The PDK used here is IHP SG13G2 with a modified .lib file: the timing, capacitance and power values were changed, while the .lef, .gds and wire RC files are unchanged. All results below are for the modified .lib, and differ from what the original PDK gives.

--- config.mk ---
export PLATFORM = ihp-sg13g2
export DESIGN_NAME = beam_thresh_sequencer
export DESIGN_NICKNAME = d
export VERILOG_FILES = /design/src/rtl/beam_thresh_sequencer.sv
export SDC_FILE = /design/constraint.sdc
export NUM_CORES = 2
export LEC_CHECK = 0
export BUFFER_PORTS_ARGS = -buffer_cell sg13g2_buf_2
export CAP_MARGIN = 25
export CELL_PAD_IN_SITES_DETAIL_PLACEMENT = 0
export CELL_PAD_IN_SITES_GLOBAL_PLACEMENT = 1
export CORE_UTILIZATION = 35
export CTS_BUF_LIST = sg13g2_buf_4 sg13g2_buf_8 sg13g2_buf_16
export DETAILED_ROUTE_END_ITERATION = 12
export LIB_FILES = /design/modified/sg13g2_stdcell_typ_1p20V_25C.lib
export PLACE_DENSITY = 0.63
export SLEW_MARGIN = 40
export SYNTH_ARGS = -nofsm -noshare
export SYNTH_HDL_FRONTEND = slang
export SYNTH_SLANG_ARGS = --single-unit
--- constraint.sdc ---
create_clock -name clk_i -period 1.95 [get_ports clk_i]
set_input_delay 0 -clock clk_i [delete_from_list [all_inputs] [get_ports clk_i]]
set_output_delay 0 -clock clk_i [all_outputs]
set_load 0.1 [all_outputs]
--- src/rtl/beam_thresh_sequencer.sv ---
// Staging RAM for per-beam trigger thresholds (two sets) and the serial loader that
// shifts them into the beam-core threshold chain, then commits them with one update pulse.
module beam_thresh_sequencer #(
   parameter int unsigned      NBEAMS      = 48,
   parameter int unsigned      TBITS       = 18,
   parameter logic [TBITS-1:0] INIT_THRESH = {TBITS{1'b1}},
   localparam int unsigned     NSLOT       = NBEAMS + (NBEAMS % 2),
   localparam int unsigned     AW          = (NSLOT > 2) ? $clog2(NSLOT) : 1
) (
   input  logic               clk_i,
   input  logic               rst_n_i,
   input  logic               cfg_wr_i,
   input  logic               cfg_set_i,
   input  logic [AW-1:0]      cfg_addr_i,
   input  logic [TBITS-1:0]   cfg_data_i,
   input  logic [1:0]         cfg_load_i,
   output logic               busy_o,
   output logic [1:0]         done_o,
   output logic               cfg_err_o,
   output logic [2*TBITS-1:0] thresh_o,
   output logic [1:0]         thresh_wr_o,
   output logic [1:0]         thresh_update_o
);

   typedef enum logic [2:0] {
      ST_INIT,
      ST_READ,
      ST_SHIFT,
      ST_UPD,
      ST_IDLE
   } state_t;

   state_t             r_state, w_state_nxt;
   logic [AW-1:0]      r_cnt, w_cnt_nxt;
   logic               r_drain, w_drain_nxt;
   logic [1:0]         r_active, w_active_nxt;
   logic [1:0]         r_pend, w_pend_nxt;
   logic               w_rd_en;

   logic               r_busy, w_busy_nxt;
   logic [1:0]         r_done, w_done_nxt;
   logic               r_err, w_err_nxt;
   logic [2*TBITS-1:0] r_thresh, w_thresh_nxt;
   logic [1:0]         r_wr, w_wr_nxt;
   logic [1:0]         r_upd, w_upd_nxt;

   logic               w_addr_ok;
   logic               w_set_locked;
   logic               w_cfg_ok;

   logic [TBITS-1:0]   r_ram [2][NSLOT];

   // Write acceptance: never during INIT, never into a set being shifted, never past the chain.
   always_comb begin
      w_addr_ok    = (32'(cfg_addr_i) < NSLOT);
      w_set_locked = ((r_state == ST_READ) || (r_state == ST_SHIFT) || (r_state == ST_UPD))
                     && r_active[cfg_set_i];
      w_cfg_ok     = cfg_wr_i && (r_state != ST_INIT) && !w_set_locked && w_addr_ok;
   end

   // Staging RAM, not reset: INIT overwrites every slot after reset.
   always_ff @(posedge clk_i) begin
      for (int k = 0; k < 2; k++) begin
         if (r_state == ST_INIT) begin
            r_ram[k][r_cnt] <= INIT_THRESH;
         end else if (w_cfg_ok && (cfg_set_i == 1'(k))) begin
            r_ram[k][cfg_addr_i] <= cfg_data_i;
         end
      end
   end

   always_ff @(posedge clk_i or negedge rst_n_i) begin
      if (!rst_n_i) begin
         r_state  <= ST_INIT;
         r_cnt    <= '0;
         r_drain  <= 1'b0;
         r_active <= 2'b00;
         r_pend   <= 2'b00;
         r_busy   <= 1'b1;
         r_done   <= 2'b00;
         r_err    <= 1'b0;
         r_thresh <= '0;
         r_wr     <= 2'b00;
         r_upd    <= 2'b00;
      end else begin
         r_state  <= w_state_nxt;
         r_cnt    <= w_cnt_nxt;
         r_drain  <= w_drain_nxt;
         r_active <= w_active_nxt;
         r_pend   <= w_pend_nxt;
         r_busy   <= w_busy_nxt;
         r_done   <= w_done_nxt;
         r_err    <= w_err_nxt;
         r_thresh <= w_thresh_nxt;
         r_wr     <= w_wr_nxt;
         r_upd    <= w_upd_nxt;
      end
   end

   // Sequencer: r_cnt is the INIT write slot, then the slot read for the following SHIFT cycle.
   always_comb begin
      w_state_nxt  = r_state;
      w_cnt_nxt    = r_cnt;
      w_drain_nxt  = 1'b0;
      w_active_nxt = r_active;
      w_pend_nxt   = r_pend | cfg_load_i;
      w_rd_en      = 1'b0;

      case (r_state)
         ST_INIT: begin
            w_cnt_nxt = r_cnt + AW'(1);
            if (r_cnt == AW'(NSLOT - 1)) begin
               w_state_nxt  = ST_READ;
               w_cnt_nxt    = AW'(NSLOT - 1);
               w_active_nxt = 2'b11;
            end
         end
         ST_IDLE: begin
            w_active_nxt = cfg_load_i | r_pend;
            w_pend_nxt   = 2'b00;
            if (w_active_nxt != 2'b00) begin
               w_state_nxt = ST_READ;
               w_cnt_nxt   = AW'(NSLOT - 1);
            end
         end
         ST_READ: begin
            w_rd_en     = 1'b1;
            w_cnt_nxt   = r_cnt - AW'(1);
            w_drain_nxt = (r_cnt == '0);
            w_state_nxt = ST_SHIFT;
         end
         ST_SHIFT: begin
            if (r_drain) begin
               w_state_nxt = ST_UPD;
            end else begin
               w_rd_en     = 1'b1;
               w_cnt_nxt   = r_cnt - AW'(1);
               w_drain_nxt = (r_cnt == '0);
            end
         end
         ST_UPD: begin
            w_state_nxt = ST_IDLE;
         end
         default: begin
            w_state_nxt = ST_INIT;
         end
      endcase
   end

   // Next values of the registered outputs; the bus is zero for any set not shifting.
   always_comb begin
      w_busy_nxt   = (w_state_nxt != ST_IDLE);
      w_wr_nxt     = w_rd_en ? r_active : 2'b00;
      w_upd_nxt    = (w_state_nxt == ST_UPD) ? r_active : 2'b00;
      w_done_nxt   = w_upd_nxt;
      w_err_nxt    = r_err | (cfg_wr_i && !w_cfg_ok);
      w_thresh_nxt = '0;
      for (int k = 0; k < 2; k++) begin
         if (w_rd_en && r_active[k]) begin
            w_thresh_nxt[k*TBITS +: TBITS] = r_ram[k][r_cnt];
         end
      end
   end

   assign busy_o          = r_busy;
   assign done_o          = r_done;
   assign cfg_err_o       = r_err;
   assign thresh_o        = r_thresh;
   assign thresh_wr_o     = r_wr;
   assign thresh_update_o = r_upd;

endmodule
--- ihp-sg13g2_excerpts/config.mk ---
# Excerpt of ihp-sg13g2/config.mk
# The design's config.mk overrides what is set with ?=.
export DONT_USE_CELLS += \
sg13g2_lgcp_1 \
sg13g2_sighold \
sg13g2_slgcp_1 \
sg13g2_dfrbp_2
export IO_PLACER_V ?= Metal2
export IO_PLACER_H ?= Metal3
export MIN_ROUTING_LAYER    ?= Metal2
export MAX_ROUTING_LAYER    ?= Metal5
--- ihp-sg13g2_excerpts/tech.lef ---
# Excerpt of ihp-sg13g2/lef/sg13g2_tech.lef
LAYER Metal2
  TYPE ROUTING ;
  DIRECTION VERTICAL ;
  PITCH 0.48 ;
  WIDTH 0.20 ;
END Metal2
LAYER Metal3
  TYPE ROUTING ;
  DIRECTION HORIZONTAL ;
  PITCH 0.42 ;
  WIDTH 0.20 ;
END Metal3
LAYER Metal4
  TYPE ROUTING ;
  DIRECTION VERTICAL ;
  PITCH 0.48 ;
  WIDTH 0.20 ;
END Metal4
LAYER Metal5
  TYPE ROUTING ;
  DIRECTION HORIZONTAL ;
  PITCH 0.42 ;
  WIDTH 0.20 ;
END Metal5
# Excerpt of ihp-sg13g2/lef/sg13g2_stdcell.lef
SITE CoreSite
  CLASS CORE ;
  SIZE 0.48 BY 3.78 ;
END CoreSite
--- ihp-sg13g2_excerpts/setRC.tcl ---
# Excerpt of ihp-sg13g2/setRC.tcl
# Resistance in kohm and capacitance in pF, per um of wire. Final timing uses extracted values instead.
set_layer_rc -layer Metal2 -resistance 2.53519E-03 -capacitance 1.69121E-04
set_layer_rc -layer Metal3 -resistance 1.54329E-03 -capacitance 1.82832E-04
set_layer_rc -layer Metal4 -resistance 6.31424E-04 -capacitance 1.66454E-04
set_layer_rc -layer Metal5 -resistance 6.84051E-04 -capacitance 8.57431E-05
set_wire_rc -signal -resistance 2.07259E-03 -capacitance 1.73072E-04
set_wire_rc -clock -resistance 2.48603E-03 -capacitance 1.44812E-04
--- ihp-sg13g2_excerpts/modified/cells.lib ---
/* modified .lib (not the original values) */
/* An excerpt, not the whole library; the values are the modified ones that the flow read. Cells:
   for some kinds of gate, the type with the most instances after synthesis. It also covers part of
   the worst setup path after layout. Some of that path's arcs have their delay table, with only the
   index points near the path's slews and loads. Where several tables fit an arc's edges, the
   slowest sets its delay; tables that set no delay on this path are left out. The other tables are
   samples, cut to their first index points. Everything else is left out. */
/* /design/modified/sg13g2_stdcell_typ_1p20V_25C.lib (modified) */
library (sg13g2_stdcell_typ_1p20V_25C) {
  delay_model : table_lookup;
  capacitive_load_unit (1,pf);
  leakage_power_unit : "1pW";
  time_unit : "1ns";
  voltage_unit : "1V";
  input_threshold_pct_fall : 50;
  input_threshold_pct_rise : 50;
  nom_voltage : 1.2;
  output_threshold_pct_fall : 50;
  output_threshold_pct_rise : 50;
  slew_lower_threshold_pct_fall : 20;
  slew_lower_threshold_pct_rise : 20;
  slew_upper_threshold_pct_fall : 80;
  slew_upper_threshold_pct_rise : 80;
  power_lut_template (POWER_7x7ds1) {
    variable_1 : input_transition_time;
    variable_2 : total_output_net_capacitance;
  }
  lu_table_template (TIMING_DELAY_7x7ds1) {
    variable_1 : input_net_transition;
    variable_2 : total_output_net_capacitance;
  }
  power_lut_template (passive_POWER_7x1ds1) {
    variable_1 : input_transition_time;
  }
  cell (sg13g2_a22oi_1) {
    area : 10.8486;
    cell_leakage_power : 155.529;
    pin (Y) {
      direction : "output";
      function : "!((A1*A2)+(B1*B2))";
      max_capacitance : 0.3;
      timing () {
        related_pin : "A1";
        timing_sense : negative_unate;
        timing_type : combinational;
        when : "(A2 * B1)";
        cell_rise (TIMING_DELAY_7x7ds1) {
          index_1 ("0.0186, 0.0966, 0.174");
          index_2 ("0.0648, 0.108");
          values ( \
            "0.747402, 1.18502", \
            "0.807023, 1.24617", \
            "0.857736, 1.29716" \
          );
        }
      }
    }
    pin (A1) {
      direction : "input";
      capacitance : 0.00245185;
      rise_capacitance : 0.00243365;
      fall_capacitance : 0.00247005;
    }
    pin (A2) {
      direction : "input";
      capacitance : 0.0024456;
      rise_capacitance : 0.00248618;
      fall_capacitance : 0.00240502;
    }
    pin (B1) {
      direction : "input";
      capacitance : 0.00239992;
      rise_capacitance : 0.00250829;
      fall_capacitance : 0.00229155;
    }
    pin (B2) {
      direction : "input";
      capacitance : 0.00238216;
      rise_capacitance : 0.00243224;
      fall_capacitance : 0.00233208;
    }
  }
  cell (sg13g2_and2_1) {
    area : 9.072;
    cell_leakage_power : 221.552;
    pin (X) {
      direction : "output";
      function : "(A*B)";
      max_capacitance : 0.3;
      timing () {
        related_pin : "A";
        timing_sense : positive_unate;
        timing_type : combinational;
        cell_rise (TIMING_DELAY_7x7ds1) {
          index_1 ("0.0186, 0.0966");
          index_2 ("0.001, 0.0234");
          values ( \
            "0.10475, 0.21343", \
            "0.15561, 0.265827" \
          );
        }
      }
    }
    pin (A) {
      direction : "input";
      capacitance : 0.00233916;
      rise_capacitance : 0.00234082;
      fall_capacitance : 0.00233748;
    }
    pin (B) {
      direction : "input";
      capacitance : 0.00233323;
      rise_capacitance : 0.00238234;
      fall_capacitance : 0.00228412;
    }
  }
  cell (sg13g2_buf_16) {
    area : 45.36;
    pin (X) {
      direction : "output";
      function : "A";
      max_capacitance : 4.8;
      timing () {
        related_pin : "A";
        timing_sense : positive_unate;
        timing_type : combinational;
        cell_rise (TIMING_DELAY_7x7ds1) {
          index_1 ("0.0186, 0.0966, 0.174");
          index_2 ("0.001, 0.3744, 0.624");
          values ( \
            "0.0531711, 0.123445, 0.165303", \
            "0.0889295, 0.160337, 0.202107", \
            "0.112125, 0.185448, 0.227032" \
          );
        }
      }
    }
    pin (A) {
      direction : "input";
      capacitance : 0.0153449;
      rise_capacitance : 0.0156022;
      fall_capacitance : 0.0150876;
    }
  }
  cell (sg13g2_buf_2) {
    area : 9.072;
    cell_leakage_power : 275.948;
    pin (X) {
      direction : "output";
      function : "A";
      max_capacitance : 0.6;
    }
    pin (A) {
      direction : "input";
      capacitance : 0.00235733;
      rise_capacitance : 0.0023967;
      fall_capacitance : 0.00231797;
    }
  }
  cell (sg13g2_dfrbpq_1) {
    area : 48.9888;
    cell_leakage_power : 490.095;
    pin (Q) {
      direction : "output";
      function : "IQ";
      max_capacitance : 0.3;
    }
    pin (CLK) {
      direction : "input";
      capacitance : 0.00324053;
      rise_capacitance : 0.00347414;
      fall_capacitance : 0.00296797;
      internal_power () {
        rise_power (passive_POWER_7x1ds1) {
          index_1 ("0.0186, 0.0966, 0.174");
          values ( \
            "0.0123724, 0.0119398, 0.0119693" \
          );
        }
      }
    }
    pin (D) {
      direction : "input";
      capacitance : 0.00166096;
      rise_capacitance : 0.00164915;
      fall_capacitance : 0.00167277;
    }
    pin (RESET_B) {
      direction : "input";
      capacitance : 0.00595139;
      rise_capacitance : 0.00596301;
      fall_capacitance : 0.0059417;
    }
    ff (IQ,IQN) {
      clear : "RESET_B'";
      clocked_on : "CLK";
      next_state : "D";
    }
  }
  cell (sg13g2_dfrbpq_2) {
    area : 50.8032;
    pin (Q) {
      direction : "output";
      function : "IQ";
      max_capacitance : 0.6;
      timing () {
        related_pin : "CLK";
        timing_sense : non_unate;
        timing_type : rising_edge;
        cell_rise (TIMING_DELAY_7x7ds1) {
          index_1 ("0.0186, 0.0966");
          index_2 ("0.001, 0.0468, 0.078");
          values ( \
            "0.174178, 0.248815, 0.294116", \
            "0.213229, 0.287856, 0.333123" \
          );
        }
      }
    }
    pin (CLK) {
      direction : "input";
      capacitance : 0.0032515;
      rise_capacitance : 0.00348551;
      fall_capacitance : 0.00297848;
    }
    pin (D) {
      direction : "input";
      capacitance : 0.00166524;
      rise_capacitance : 0.0016536;
      fall_capacitance : 0.00167689;
    }
    pin (RESET_B) {
      direction : "input";
      capacitance : 0.00600294;
      rise_capacitance : 0.00601506;
      fall_capacitance : 0.00599285;
    }
    ff (IQ,IQN) {
      clear : "RESET_B'";
      clocked_on : "CLK";
      next_state : "D";
    }
  }
  cell (sg13g2_inv_1) {
    area : 5.4432;
    cell_leakage_power : 106.475;
    pin (Y) {
      direction : "output";
      function : "!(A)";
      max_capacitance : 0.3;
      timing () {
        related_pin : "A";
        timing_sense : negative_unate;
        timing_type : combinational;
        cell_rise (TIMING_DELAY_7x7ds1) {
          index_1 ("0.0186, 0.0966, 0.174");
          index_2 ("0.001, 0.0234");
          values ( \
            "0.0326979, 0.134986", \
            "0.0633351, 0.202533", \
            "0.0786403, 0.256038" \
          );
        }
      }
    }
    pin (A) {
      direction : "input";
      capacitance : 0.00306817;
      rise_capacitance : 0.00312354;
      fall_capacitance : 0.00301281;
    }
  }
  cell (sg13g2_mux2_1) {
    area : 18.144;
    cell_leakage_power : 219.242;
    pin (X) {
      direction : "output";
      function : "(!S*A0)+(S*A1)";
      max_capacitance : 0.3;
      internal_power () {
        related_pin : "S";
        rise_power (POWER_7x7ds1) {
          index_1 ("0.0186, 0.0966, 0.174");
          index_2 ("0.001, 0.0234");
          values ( \
            "0.0118906, 0.0123892", \
            "0.0117709, 0.0122442", \
            "0.01173, 0.0121106" \
          );
        }
      }
    }
    pin (A0) {
      direction : "input";
      capacitance : 0.00236347;
      rise_capacitance : 0.00239956;
      fall_capacitance : 0.00232737;
    }
    pin (A1) {
      direction : "input";
      capacitance : 0.00245192;
      rise_capacitance : 0.00248787;
      fall_capacitance : 0.00241597;
    }
    pin (S) {
      direction : "input";
      capacitance : 0.00429276;
      rise_capacitance : 0.0043321;
      fall_capacitance : 0.00425343;
    }
  }
  cell (sg13g2_mux4_1) {
    area : 38.1024;
    pin (X) {
      direction : "output";
      function : "(A0*(!S0*!S1))+(A1*(S0*!S1))+(A2*(!S0*S1))+(A3*(S0*S1))";
      max_capacitance : 0.3;
      timing () {
        related_pin : "S0";
        timing_sense : negative_unate;
        timing_type : combinational;
        when : "(A2 * !A3 * S1)";
        cell_fall (TIMING_DELAY_7x7ds1) {
          index_1 ("0.0186, 0.0966");
          index_2 ("0.0234, 0.039, 0.0648");
          values ( \
            "0.402637, 0.461367, 0.549319", \
            "0.460237, 0.519125, 0.60742" \
          );
        }
      }
    }
    pin (A0) {
      direction : "input";
      capacitance : 0.00236504;
      rise_capacitance : 0.002402;
      fall_capacitance : 0.00232808;
    }
    pin (A1) {
      direction : "input";
      capacitance : 0.00234578;
      rise_capacitance : 0.00238047;
      fall_capacitance : 0.0023111;
    }
    pin (A2) {
      direction : "input";
      capacitance : 0.00236389;
      rise_capacitance : 0.00239938;
      fall_capacitance : 0.0023284;
    }
    pin (A3) {
      direction : "input";
      capacitance : 0.00241639;
      rise_capacitance : 0.00245088;
      fall_capacitance : 0.00238189;
    }
    pin (S0) {
      direction : "input";
      capacitance : 0.00701146;
      rise_capacitance : 0.00835606;
      fall_capacitance : 0.00566687;
    }
    pin (S1) {
      direction : "input";
      capacitance : 0.00426534;
      rise_capacitance : 0.0043123;
      fall_capacitance : 0.00421838;
    }
  }
  cell (sg13g2_nand2_2) {
    area : 10.8864;
    pin (Y) {
      direction : "output";
      function : "!(A*B)";
      max_capacitance : 0.6;
      timing () {
        related_pin : "A";
        timing_sense : negative_unate;
        timing_type : combinational;
        cell_fall (TIMING_DELAY_7x7ds1) {
          index_1 ("0.0186, 0.0966");
          index_2 ("0.001, 0.0468");
          values ( \
            "0.0316453, 0.146475", \
            "0.0554772, 0.193669" \
          );
        }
      }
    }
    pin (A) {
      direction : "input";
      capacitance : 0.00598303;
      rise_capacitance : 0.00608212;
      fall_capacitance : 0.00588396;
    }
    pin (B) {
      direction : "input";
      capacitance : 0.00611305;
      rise_capacitance : 0.00636897;
      fall_capacitance : 0.00585713;
    }
  }
  cell (sg13g2_nand2b_1) {
    area : 9.072;
    cell_leakage_power : 144.052;
    pin (Y) {
      direction : "output";
      function : "!(!A_N*B)";
      max_capacitance : 0.3;
    }
    pin (A_N) {
      direction : "input";
      capacitance : 0.00239913;
      rise_capacitance : 0.00243115;
      fall_capacitance : 0.00236712;
    }
    pin (B) {
      direction : "input";
      capacitance : 0.00323715;
      rise_capacitance : 0.00336377;
      fall_capacitance : 0.00311053;
    }
  }
  cell (sg13g2_nor2_1) {
    area : 7.2576;
    cell_leakage_power : 136.824;
    pin (Y) {
      direction : "output";
      function : "!(A+B)";
      max_capacitance : 0.3;
      timing () {
        related_pin : "A";
        timing_sense : negative_unate;
        timing_type : combinational;
        cell_rise (TIMING_DELAY_7x7ds1) {
          index_1 ("0.0186, 0.0966, 0.174");
          index_2 ("0.001, 0.0234");
          values ( \
            "0.049918, 0.205771", \
            "0.0780766, 0.242808", \
            "0.0933769, 0.275123" \
          );
        }
      }
    }
    pin (A) {
      direction : "input";
      capacitance : 0.00310149;
      rise_capacitance : 0.00307242;
      fall_capacitance : 0.00313056;
    }
    pin (B) {
      direction : "input";
      capacitance : 0.00297744;
      rise_capacitance : 0.00305263;
      fall_capacitance : 0.00290225;
    }
  }
  cell (sg13g2_o21ai_1) {
    area : 9.072;
    cell_leakage_power : 168.431;
    pin (Y) {
      direction : "output";
      function : "!((A1+A2)*B1)";
      max_capacitance : 0.3;
      timing () {
        related_pin : "A1";
        timing_sense : negative_unate;
        timing_type : combinational;
        cell_rise (TIMING_DELAY_7x7ds1) {
          index_1 ("0.0186, 0.0966");
          index_2 ("0.001, 0.0234");
          values ( \
            "0.112962, 0.37793", \
            "0.161139, 0.432694" \
          );
        }
      }
      internal_power () {
        related_pin : "B1";
        rise_power (POWER_7x7ds1) {
          index_1 ("0.0186, 0.0966");
          index_2 ("0.001, 0.0234");
          values ( \
            "0.00231303, 0.00301445", \
            "0.00210356, 0.00269209" \
          );
        }
      }
    }
    pin (A1) {
      direction : "input";
      capacitance : 0.00374242;
      rise_capacitance : 0.00384524;
      fall_capacitance : 0.0036396;
    }
    pin (A2) {
      direction : "input";
      capacitance : 0.00370807;
      rise_capacitance : 0.00391557;
      fall_capacitance : 0.00350056;
    }
    pin (B1) {
      direction : "input";
      capacitance : 0.00356269;
      rise_capacitance : 0.00366258;
      fall_capacitance : 0.0034628;
    }
  }
  cell (sg13g2_or2_1) {
    area : 9.072;
    cell_leakage_power : 171.194;
    pin (X) {
      direction : "output";
      function : "(A+B)";
      max_capacitance : 0.3;
      timing () {
        related_pin : "A";
        timing_sense : positive_unate;
        timing_type : combinational;
        cell_rise (TIMING_DELAY_7x7ds1) {
          index_1 ("0.0186, 0.0966");
          index_2 ("0.001, 0.0234");
          values ( \
            "0.0879321, 0.190852", \
            "0.145907, 0.249644" \
          );
        }
      }
    }
    pin (A) {
      direction : "input";
      capacitance : 0.00261688;
      rise_capacitance : 0.00260686;
      fall_capacitance : 0.00262688;
    }
    pin (B) {
      direction : "input";
      capacitance : 0.00243495;
      rise_capacitance : 0.0024899;
      fall_capacitance : 0.00237999;
    }
  }
  cell (sg13g2_tiehi) {
    area : 7.2576;
    cell_leakage_power : 72.002;
    pin (L_HI) {
      direction : "output";
      function : "1";
    }
  }
  cell (sg13g2_xor2_1) {
    area : 14.5152;
    cell_leakage_power : 157.094;
    pin (X) {
      direction : "output";
      function : "(A^B)";
      max_capacitance : 0.3;
      timing () {
        related_pin : "A";
        timing_sense : non_unate;
        timing_type : combinational;
        cell_rise (TIMING_DELAY_7x7ds1) {
          index_1 ("0.0186, 0.0966, 0.174");
          index_2 ("0.001, 0.0234");
          values ( \
            "0.0634243, 0.20592", \
            "0.0943268, 0.241668", \
            "0.113238, 0.27176" \
          );
        }
      }
    }
    pin (A) {
      direction : "input";
      capacitance : 0.00626234;
      rise_capacitance : 0.00633688;
      fall_capacitance : 0.0061878;
    }
    pin (B) {
      direction : "input";
      capacitance : 0.00559781;
      rise_capacitance : 0.00568628;
      fall_capacitance : 0.00550935;
    }
  }
}
# results with the modified .lib
Use of the excerpt's cells after synthesis
{ "synth_cell_usage": {"columns": ["cell_type", "count", "area_um2"], "rows": [
  ["o21ai_1", 2633, 23886.6],
  ["dfrbpq_1", 1784, 87396.0],
  ["mux2_1", 408, 7402.8],
  ["mux4_1", 378, 14402.7],
  ["nand2b_1", 374, 3392.9],
  ["buf_2", 308, 2794.2],
  ["a22oi_1", 185, 2007.0],
  ["nor2_1", 115, 834.6],
  ["buf_16", 82, 3719.5],
  ["inv_1", 50, 272.2],
  ["or2_1", 40, 362.9],
  ["and2_1", 29, 263.1],
  ["nand2_2", 5, 54.4],
  ["xor2_1", 1, 14.5],
  ["tiehi", 1, 7.3],
  ["types not in the excerpt (22)", 1245, 13562.6],
  ["all cells", 7638, 160373.3]
]} }

Slew, load and delay along the final worst setup path
Loads are pin plus wire capacitance. Wire resistance can move a delay away from a plain table lookup.
{ "layout_path_start": {"path_type": "reg2reg", "launch_clk_at_ns": 0.4307} }
{ "layout_arcs": {"columns": ["cell_type", "arc", "edges", "wire_delay_in_ns", "in_slew_ns", "load_pF", "arc_delay_ns"], "rows": [
  ["dfrbpq_2", "CLK->Q", "rise->rise", 0.0000, 0.0257, 0.0214, 0.2109],
  ["buf_16", "A->X", "rise->rise", 0.0002, 0.0577, 0.0969, 0.0857],
  ["buf_16", "A->X", "rise->rise", 0.0109, 0.0411, 0.0194, 0.0669],
  ["mux4_1", "S0->X", "rise->fall", 0.0004, 0.0188, 0.0250, 0.4085],
  ["a22oi_1", "A1->Y", "fall->rise", 0.0010, 0.1502, 0.0656, 0.8475],
  ["buf_8", "A->X", "rise->rise", 0.0048, 0.9954, 0.0248, 0.2408],
  ["nand2_2", "A->Y", "rise->fall", 0.0011, 0.0590, 0.0220, 0.1019],
  ["a221oi_1", "C1->Y", "fall->rise", 0.0009, 0.1055, 0.0047, 0.2114],
  ["buf_2", "A->X", "rise->rise", 0.0000, 0.2536, 0.0114, 0.1449],
  ["a21oi_2", "A1->Y", "rise->fall", 0.0002, 0.0411, 0.0078, 0.1039]
]} }
{ "layout_capture": {"arrival_time_ns": 2.8728, "required_time_ns": 2.2504, "path_slack_ns": -0.6224} }

# results with the modified .lib
==> results.toml <==
[status]
status = "finished with violations"
violations = "max-fanout violations, negative setup slack"

[timing]
hold_viol = 0
grt_setup_unrepaired = "true"
hold_slack_ps = 127
finClkSkew_ps = 25.1
setup_viol = 523
slew_viol_final = 0
drv_fanout = 1
period_share = 1.32
period_needed_ps = 2570
tightest_slew_ps = 995
relSlewSlack = 0.603
setup_ws_ps = -622
max_freq_mhz = 389

[drt]
ant_nets = 0
dr.pass1.iters = 5
routed_wl_um = 484000
wl_metal2_um = 235000
via_per_inst = 6.47
wl_metal3_um = 225000
wl_metal4_um = 23200
vias = 72300
route.detailed.drc = 0
drt_iter0_drc = 5372
wire_per_inst_um = 43.3

[global_routing]
grtUsagemetal2 = 0.269
use_metal3 = 0.203
grt_pass1_wl_um = 658000
grt_overflow = 0
antenna_found_initial = 10
top_usage_layer = "Metal2"
grt_pass1_vias = 71800
grt_max_degree = 17
grt.metal4_usage = 0.00606
grt_usage = 0.118

[floorplanning]
io_pins = 74
num_tap_cells = 0
die_x_um = 712
die_h_um = 712
design.core.area_um2 = 455000
rows = 178
fp.dieArea_um2 = 507000
initial_core_util = 0.352

[setup_path]
cp.required_ps = 2250
cp-start-kind = "flop"
crit_fanout = 5
end_kind = "flop"
worstPathCellList = "buf_16, buf_16, mux4_1, a22oi_1, buf_8, nand2_2, a221oi_1, buf_2, a21oi_2"
worst_path_max_delay_cell = "a22oi_1"
path_delay_family = "compound AO/OA/AOI/OAI gates"
critPathMaxStageDelay_ps = 850
crit_top_cell = "buf_16"
critPathBufInv = 4
crit_arrival_ps = 2870
critPathKind = "reg2reg"

[clocking]
cts_root_buf = "buf_16"
cts_tree = "built"
clock_path_buffers = 4
cts_buffers = 273
clock_latency_ps = 440
clkSinkCount = 1784
path_clk_slew_ps = 30
htreeDepth = 5

[power]
power.density_nw_per_um2 = 460
ir_drop_uv = 19600
p_leak_nw = 21300

[cells_and_area]
multi_input_comb_area_um2 = 59300
fillers = 25900
drive_gt1_frac = 0.188
seq_area_um2 = 87400
diodes = 0
nets = 11200
utilization = 0.458
area_growth_pct = 29.9

[synth]
synth-seq-cells = 1784
ys_seq_area_frac = 0.545
synthSimpleGateAreaFrac = 0.0551
yosysWarnings = 1
ys.flop_type = "dfrbpq_1"
synth_xor_xnor_area_share = 0.0000905
synth_top_cell_by_area = "dfrbpq_1"
synth_cells = 7638
avgSynthCellArea_um2 = 21.0
netlist_area_um2 = 160000
synth_area_leaders = "dfrbpq_1 (54%), o21ai_1 (15%), mux4_1 (9.0%), mux2_1 (4.6%), buf_4 (2.6%)"
synth_compound_area_frac = 0.175
synth_cell_types = 37
synthMuxAreaShare = 0.136
synth_comb_area_leader = "compound AO/OA/AOI/OAI gates"
yosysTopAreaCellShare = 0.545

[run]
maxCapViolations = 0

[placement]
dp_hpwl_um = 379000
io_buffers = 73
routabilityCongestion = 0.528

[min_path]
min_path_type = "in2reg"
[per-layer routing]
metal | vias to the layer above | part of all wire
Metal5 | - | 0.0016
Metal3 | 2314 | 0.46
Metal4 | 44 | 0.048
Metal2 | 35000 | 0.49
Metal1 | 35000 | -
[final timing paths]
| kind | start | endpoint | slack [ps] | depth (start not counted) |
|---|---|---|---|---|
| min in group asynchronous | rst_n_i | r_drain | 420 | 3 |
| min reg2reg | r_ram[0][682] | r_ram[0][682] | 380 | 2 |
| max in group asynchronous | rst_n_i | r_cnt[2] | 1250 | 3 |
| max | r_cnt[0] | thresh_o[31] | -620 | 9 |
| max reg2reg | r_cnt[0] | thresh_o[31] | -620 | 9 |
| min | cfg_data_i[12] | r_ram[0][696] | 130 | 4 |
[power breakdown]
part | internal (mW) | total, mW | switching [mW]
Clock | 22.3 | 34.2 | 11.9
Sequential | 56.7 | 57.1 | 0.386
Combinational | 1.94 | 4.51 | 2.56
Total | 80.9 | 95.8 | 14.8
[what timing repair did]
item / 4_1_cts / 5_1_grt
hold buffers: 23 / 0
setup endpoints to repair: 917 / 1517
hold endpoints to repair: 103 / 0
resized for setup: 246 / 420
setup buffers: 49 / 191
pin swaps: 112 / 132
[state kept, by name (all words and copies together), names as in the netlist, 2 cells and up]
signal,count
r_cnt,6
r_ram,1728
thresh_update_o,2
thresh_o,36
r_active,2
r_state,3
r_pend,2
thresh_wr_o,2
[cells in the final DEF, fill, tap and decap left out, types with 45 or more instances in the layout]
cell      count
nand3_1      82
nand2_1     161
buf_2       513
nand2b_1    372
nor2_1       90
inv_1        48
a221oi_1     46
dfrbpq_1   1779
buf_1       834
mux2_1      401
buf_16      380
mux4_1      378
nor3_1       45
buf_8       564
buf_4       494
o21ai_1    2633
a21oi_1     104
tiehi      1728
a22oi_1     185
[Yosys cell counts, drive strengths merged, types with 40 or more instances]
cell and number:
a21oi 148, a221oi 46, a22oi 185, buf 986, dfrbpq 1784, inv 54, mux2 408, mux4 378
nand2 187, nand2b 374, nand3 82, nor2 117, nor2b 49, nor3 55, o21ai 2633, or2 40
[cells by family (layout without fill, tap and decap cells)]
logic type,after synthesis,after routing
compound gates,3022,3022
flops,1784,1784
buf+inv,1040,2863
simple gates,1004,1004
mux,786,786
other cells,1,1728
xor+xnor,1,1
[metrics by stage]
stage          setup slack, ps  cells  TNS, ps  cell area, µm²  power, mW
2_1_floorplan              194   9365        0          173000       59.9
3_3_place_gp              -761  10700   -60470          188000       61.7
3_5_place_dp              -784  10700   -75940          188000       61.8
4_1_cts                   -554  11000   -12580          203000       95.6
5_1_grt                   -613  11200  -113650          208000       97.4
6_report                  -622  11200   -35550          208000       95.8
[area by class of cell]
cell class | count | area share
flip-flops and latches | 1784 | 0.419
clock inverters | 1 | 0.0000871
inverters | 54 | 0.00155
clock buffers | 275 | 0.0596
tie cells | 1728 | 0.0602
multi-input cells | 4813 | 0.285
repair buffers | 2533 | 0.175
[tightest hold or removal path, delay by kind of cell]
kind	cells	cell delay, ps
AOI/OAI and AO/OA	1	70
buffers and inverters	2	310
and+or+nand+nor	1	130
No activity file was read; power rests on OpenSTA's default activity.
